`src/rtl/ext_bus_refill_8051.sv`:
```
// 8051 external bus engine behind the cache controller.
// One byte read, code fetch or write per transaction.
module ext_bus_refill_8051 #(
    parameter int WAIT_STATES = 2
) (
    input  logic        clk,
    input  logic        rst,
    input  logic        req_valid,
    output logic        req_ready,
    input  logic [15:0] req_addr,
    input  logic        req_wr,
    input  logic        req_code,
    input  logic [7:0]  req_wdata,
    output logic        resp_valid,
    output logic [7:0]  resp_data,
    output logic        ale,
    output logic        psen_n,
    output logic        rd_n,
    output logic        wr_n,
    output logic [7:0]  p2_addr,
    output logic [7:0]  p0_out,
    output logic        p0_oe,
    input  logic [7:0]  p0_in
);

    typedef enum logic [2:0] {
        IDLE,
        ADDR,
        LATCH,
        STROBE,
        RECOVER,
        DONE
    } state_t;

    state_t     state;
    logic [7:0] a_wdata;
    logic       a_wr;
    logic       a_code;
    logic [3:0] cnt;

    // Ready is decoded from the state register only.
    assign req_ready = (state == IDLE);

    // Bus cycle sequencer; every bus pin is a register updated with the state.
    always_ff @(posedge clk or posedge rst) begin
        if (rst) begin
            state      <= IDLE;
            a_wdata    <= '0;
            a_wr       <= 1'b0;
            a_code     <= 1'b0;
            cnt        <= '0;
            ale        <= 1'b0;
            psen_n     <= 1'b1;
            rd_n       <= 1'b1;
            wr_n       <= 1'b1;
            p2_addr    <= '0;
            p0_out     <= '0;
            p0_oe      <= 1'b0;
            resp_valid <= 1'b0;
            resp_data  <= '0;
        end else begin
            resp_valid <= 1'b0;
            case (state)
                IDLE: begin
                    if (req_valid) begin
                        a_wdata <= req_wdata;
                        a_wr    <= req_wr;
                        a_code  <= req_code & ~req_wr;
                        ale     <= 1'b1;
                        p0_oe   <= 1'b1;
                        p0_out  <= req_addr[7:0];
                        p2_addr <= req_addr[15:8];
                        state   <= ADDR;
                    end
                end
                ADDR: begin
                    ale   <= 1'b0;
                    state <= LATCH;
                end
                LATCH: begin
                    cnt   <= 4'(WAIT_STATES);
                    state <= STROBE;
                    if (a_wr) begin
                        wr_n   <= 1'b0;
                        p0_out <= a_wdata;
                    end else begin
                        p0_oe <= 1'b0;
                        if (a_code) begin
                            psen_n <= 1'b0;
                        end else begin
                            rd_n <= 1'b0;
                        end
                    end
                end
                STROBE: begin
                    if (cnt == 4'd0) begin
                        psen_n <= 1'b1;
                        rd_n   <= 1'b1;
                        wr_n   <= 1'b1;
                        p0_oe  <= a_wr;
                        if (!a_wr) begin
                            resp_data <= p0_in;
                        end
                        state <= RECOVER;
                    end else begin
                        cnt <= cnt - 4'd1;
                    end
                end
                RECOVER: begin
                    p0_oe      <= 1'b0;
                    resp_valid <= 1'b1;
                    state      <= DONE;
                end
                DONE: begin
                    state <= IDLE;
                end
                default: begin
                    state <= IDLE;
                end
            endcase
        end
    end

endmodule

```
`config.mk`:
```
export PLATFORM = asap7
export DESIGN_NAME = ext_bus_refill_8051
export DESIGN_NICKNAME = d
export VERILOG_FILES = /design/src/rtl/ext_bus_refill_8051.sv
export SDC_FILE = /design/constraint.sdc
export NUM_CORES = 1
export LEC_CHECK = 0
export CAP_MARGIN = 20
export CORE_UTILIZATION = 45
export CORNER = WC
export DETAILED_ROUTE_END_ITERATION = 7
export DONT_BUFFER_PORTS = 1
export PLACE_DENSITY = 0.65
export SYNTH_ARGS = -nofsm -noshare
export SYNTH_HDL_FRONTEND = slang
export SYNTH_SLANG_ARGS = --single-unit
```
`constraint.sdc`:
```
# times in ps, capacitances in fF
create_clock -name clk -period 880 [get_ports clk]
set_input_delay 88 -clock clk [delete_from_list [all_inputs] [get_ports clk]]
set_output_delay 88 -clock clk [all_outputs]
set_load 1 [all_outputs]
```
==> impl_metrics.csv <==
group,metric,value,unit
outcome,status,"complete, no violations",
setup_path,ff2ff_path_depth,3,
synthesis,syn_inst,240,
route,vias,2307,
global_route,grt_max_degree,31,
place,io_buffers,0,
setup_path,path_buf_inv,0,
final_layout,layout.nets,346,
timing,setup_viol,0,
timing,fmax,2050,MHz
hold_path,hold_depth,2,
setup_path,crit_required,937,ps
timing,worstMarginPinSlew,241,ps
setup_path,cp.depth,3,
floorplan,die_w,10.7,um
floorplan,die_area,115,um2
timing,fin_crit,488,ps
place,hpwl,471,um
floorplan,chipHeight,10.7,um
setup_path,cp_max_fo,26,
timing,slew_violations,0,
final_layout,drive_gt1_frac,0.316,
place,place_inst,340,
route,final_antenna_net_count,0,
global_route,grt-ovfl-total,0,
synthesis,netlist_area,34.3,um2
setup_path,cp_cell_sequence,"AND2x2 > NAND2x2 > OA21x2",
global_route,grt_pass1_wl,1040,um
final_layout,stdcell_count,374,
clock_network,clkTransAtPathRegs,66,ps
route,wirelength,641,um
timing,fin_setup_tns,0,ps
synthesis,synth-seq-cells,47,
synthesis,postSynthAreaPerCell,0.143,um2
route,routedWlPerCell,1.71,um
place,place.gp.congestion,0.560,
pwr,pwr_density_cell,6330,nW/um2
final_layout,final_common_cell,"INVx1",
floorplan,fp.coreArea,75.1,um2
setup_path,arrival,545,ps
hold_path,hp-class,"input pin to register",
timing,maxSlewHeadroom,0.248,
setup_path,cp-end-kind,"register",
clock_network,clockRootBuffer,"BUFx2",
clock_network,cts_sinks,47,
synthesis,ys_seq_area_frac,0.519,
final_layout,antenna_cells,0,
final_layout,final_util,0.531,
flow_run,maxCapViolCount,0,
synthesis,ys.warnings.count,1,
clock_network,worstSkewPairLatency,83,ps
timing,rsz0062_at_grt,"false",
setup_path,startpoint_type,"register",
final_layout,syn_to_final_growth,16.3,%
clock_network,clk_path_buf_depth,2,
route,drt_iter0_drc,61,
route,first_pass_iters,4,
setup_path,path_delay_family,"simple AND/OR/NAND/NOR gates",
route,routed_via_density,6.17,
global_route,grt_usage,0.0720,
timing,fin_skew,8.68,ps
clock_network,cts_tree,"done",
floorplan,rows,32,
floorplan,io_pins,68,
setup_path,slowest_delay,194,ps
clock_network,numCtsBuffers,5,
timing,hold_viol,0,
setup_path,cp_slowest_cell,"DFFASRHQNx1",
setup_path,critPathKind,"register to register",
clock_network,ctsResizeCount,0,
clock_network,cts_max_level,2,
pwr,p_total,253,uW
pwr,leakage,0.322,uW
timing,fin_crit_sh,0.554,
floorplan,initial_core_util,0.457,
pwr,max-vdd-ir-drop,1340,uV
final_layout,layout_common_cells,"48 x INVx1, 47 x DFFASRHQNx1, 47 x TIEHIx1, 33 x BUFx2, 29 x OA21x2",
synthesis,synth_cell_types,28,
route,drcViolationCount,0,
global_route,first_global_vias,2285,
-- worst register-to-register path, stage delays in order, from the launching register on --
cell and delay [ps]:
DFFASRHQNx1 194, AND2x2 105, NAND2x2 99, OA21x2 64
-- registers in the layout (all words and copies together), names as in the netlist --
name / count
p2_addr: 8
resp_data: 8
a_code: 1
wr_n: 1
p0_out: 8
ale: 1
p0_oe: 1
a_wr: 1
psen_n: 1
resp_valid: 1
a_wdata: 8
rd_n: 1
state: 3
cnt: 4
-- report_power, final --
part           switching, uW  internal [uW]
Clock                   15.5           9.07
Combinational           58.5           63.6
Sequential              21.2           84.4
Total                   95.3            157
-- path summary, 6_finish.rpt --
path                                        from                      to  slack (ps)
min in group asynchronous                    rst      a_code$_DFFE_PP0P_          18
hold / removal                          req_code      a_code$_DFFE_PP0P_          13
hold reg to reg            p0_out[6]$_DFFE_PP0P_   p0_out[6]$_DFFE_PP0P_          81
setup / recovery            state[1]$_DFFE_PP0P_  a_wdata[5]$_DFFE_PP0P_         392
max in group asynchronous                    rst    state[2]$_DFFE_PP0P_         683
setup reg to reg            state[1]$_DFFE_PP0P_  a_wdata[5]$_DFFE_PP0P_         392
-- cell families (layout without fill, tap and decap cells) --
group / Yosys count / count (layout) / share of synthesized area
buffers and inverters: 61 / 85 / 0.0930
AO/OA/AOI/OAI: 78 / 78 / 0.242
other: 1 / 47 / 0.00127
flip-flops: 47 / 47 / 0.519
AND/OR/NAND/NOR: 53 / 53 / 0.144
-- area by class of cell --
class / instances / area (um2)
fillers: 416 / 35.2
flip-flops and latches: 47 / 17.8
multi-input cells: 131 / 13.3
inverters: 50 / 2.22
tie cells: 47 / 2.06
repair buffers: 27 / 1.97
well taps: 64 / 1.87
clock buffers: 7 / 0.612
clock inverters: 1 / 0.102
-- routing by layer --
metal | GRT usage | routed length [um] | vias up
M1 | - | - | 872
M2 | 0.156 | 237 | 1245
M3 | 0.133 | 284 | 153
M4 | 0.0366 | 79 | 37
M5 | 0.0313 | 39 | 0
M6 | 0 | 0 | 0
M7 | 0 | 0 | -
-- timing repair --
item	in CTS	in global routing
endpoints found under the setup margin	0	0
endpoints found under the hold margin	39	0
hold buffers	26	0
setup buffers	0	0
-- Yosys cell counts --
cell type    number  area (um2)
OA211x2          12        1.40
OA21x2           29        2.96
INVx1            49        2.14
AND3x2            1       0.102
OA222x2           1       0.175
OAI22x1           2       0.292
BUFx3             4       0.350
BUFx4f            3       0.350
INVx2             1      0.0583
AND3x1            3       0.262
NAND2x2           2       0.292
AO32x1            3       0.350
AOI21x1          10        1.17
DFFASRHQNx1      47        17.8
AO21x1           18        1.57
AND4x1            1       0.102
OAI21x1           2       0.233
AND2x2            4       0.350
BUFx2             4       0.292
AND4x2            2       0.233
OR3x1            12        1.05
NOR2x1            3       0.262
OR2x2             8       0.700
AND2x4            1       0.146
TIEHIx1           1      0.0437
NAND2x1          15        1.31
NOR2x2            1       0.146
AOI211x1          1       0.175
-- through the flow --
| stage | hold slack, ps | area, um2 | setup slack (ps) |
|---|---|---|---|
| 2_1_floorplan | 80.0 | 36.3 | 497 |
| 3_3_place_gp | 83.8 | 37.3 | 415 |
| 3_5_place_dp | 85.3 | 37.3 | 408 |
| 4_1_cts | 9.82 | 39.9 | 397 |
| 5_1_grt | 4.24 | 39.9 | 377 |
| 6_report | 12.9 | 39.9 | 392 |
(Power assumes the default switching activity.)
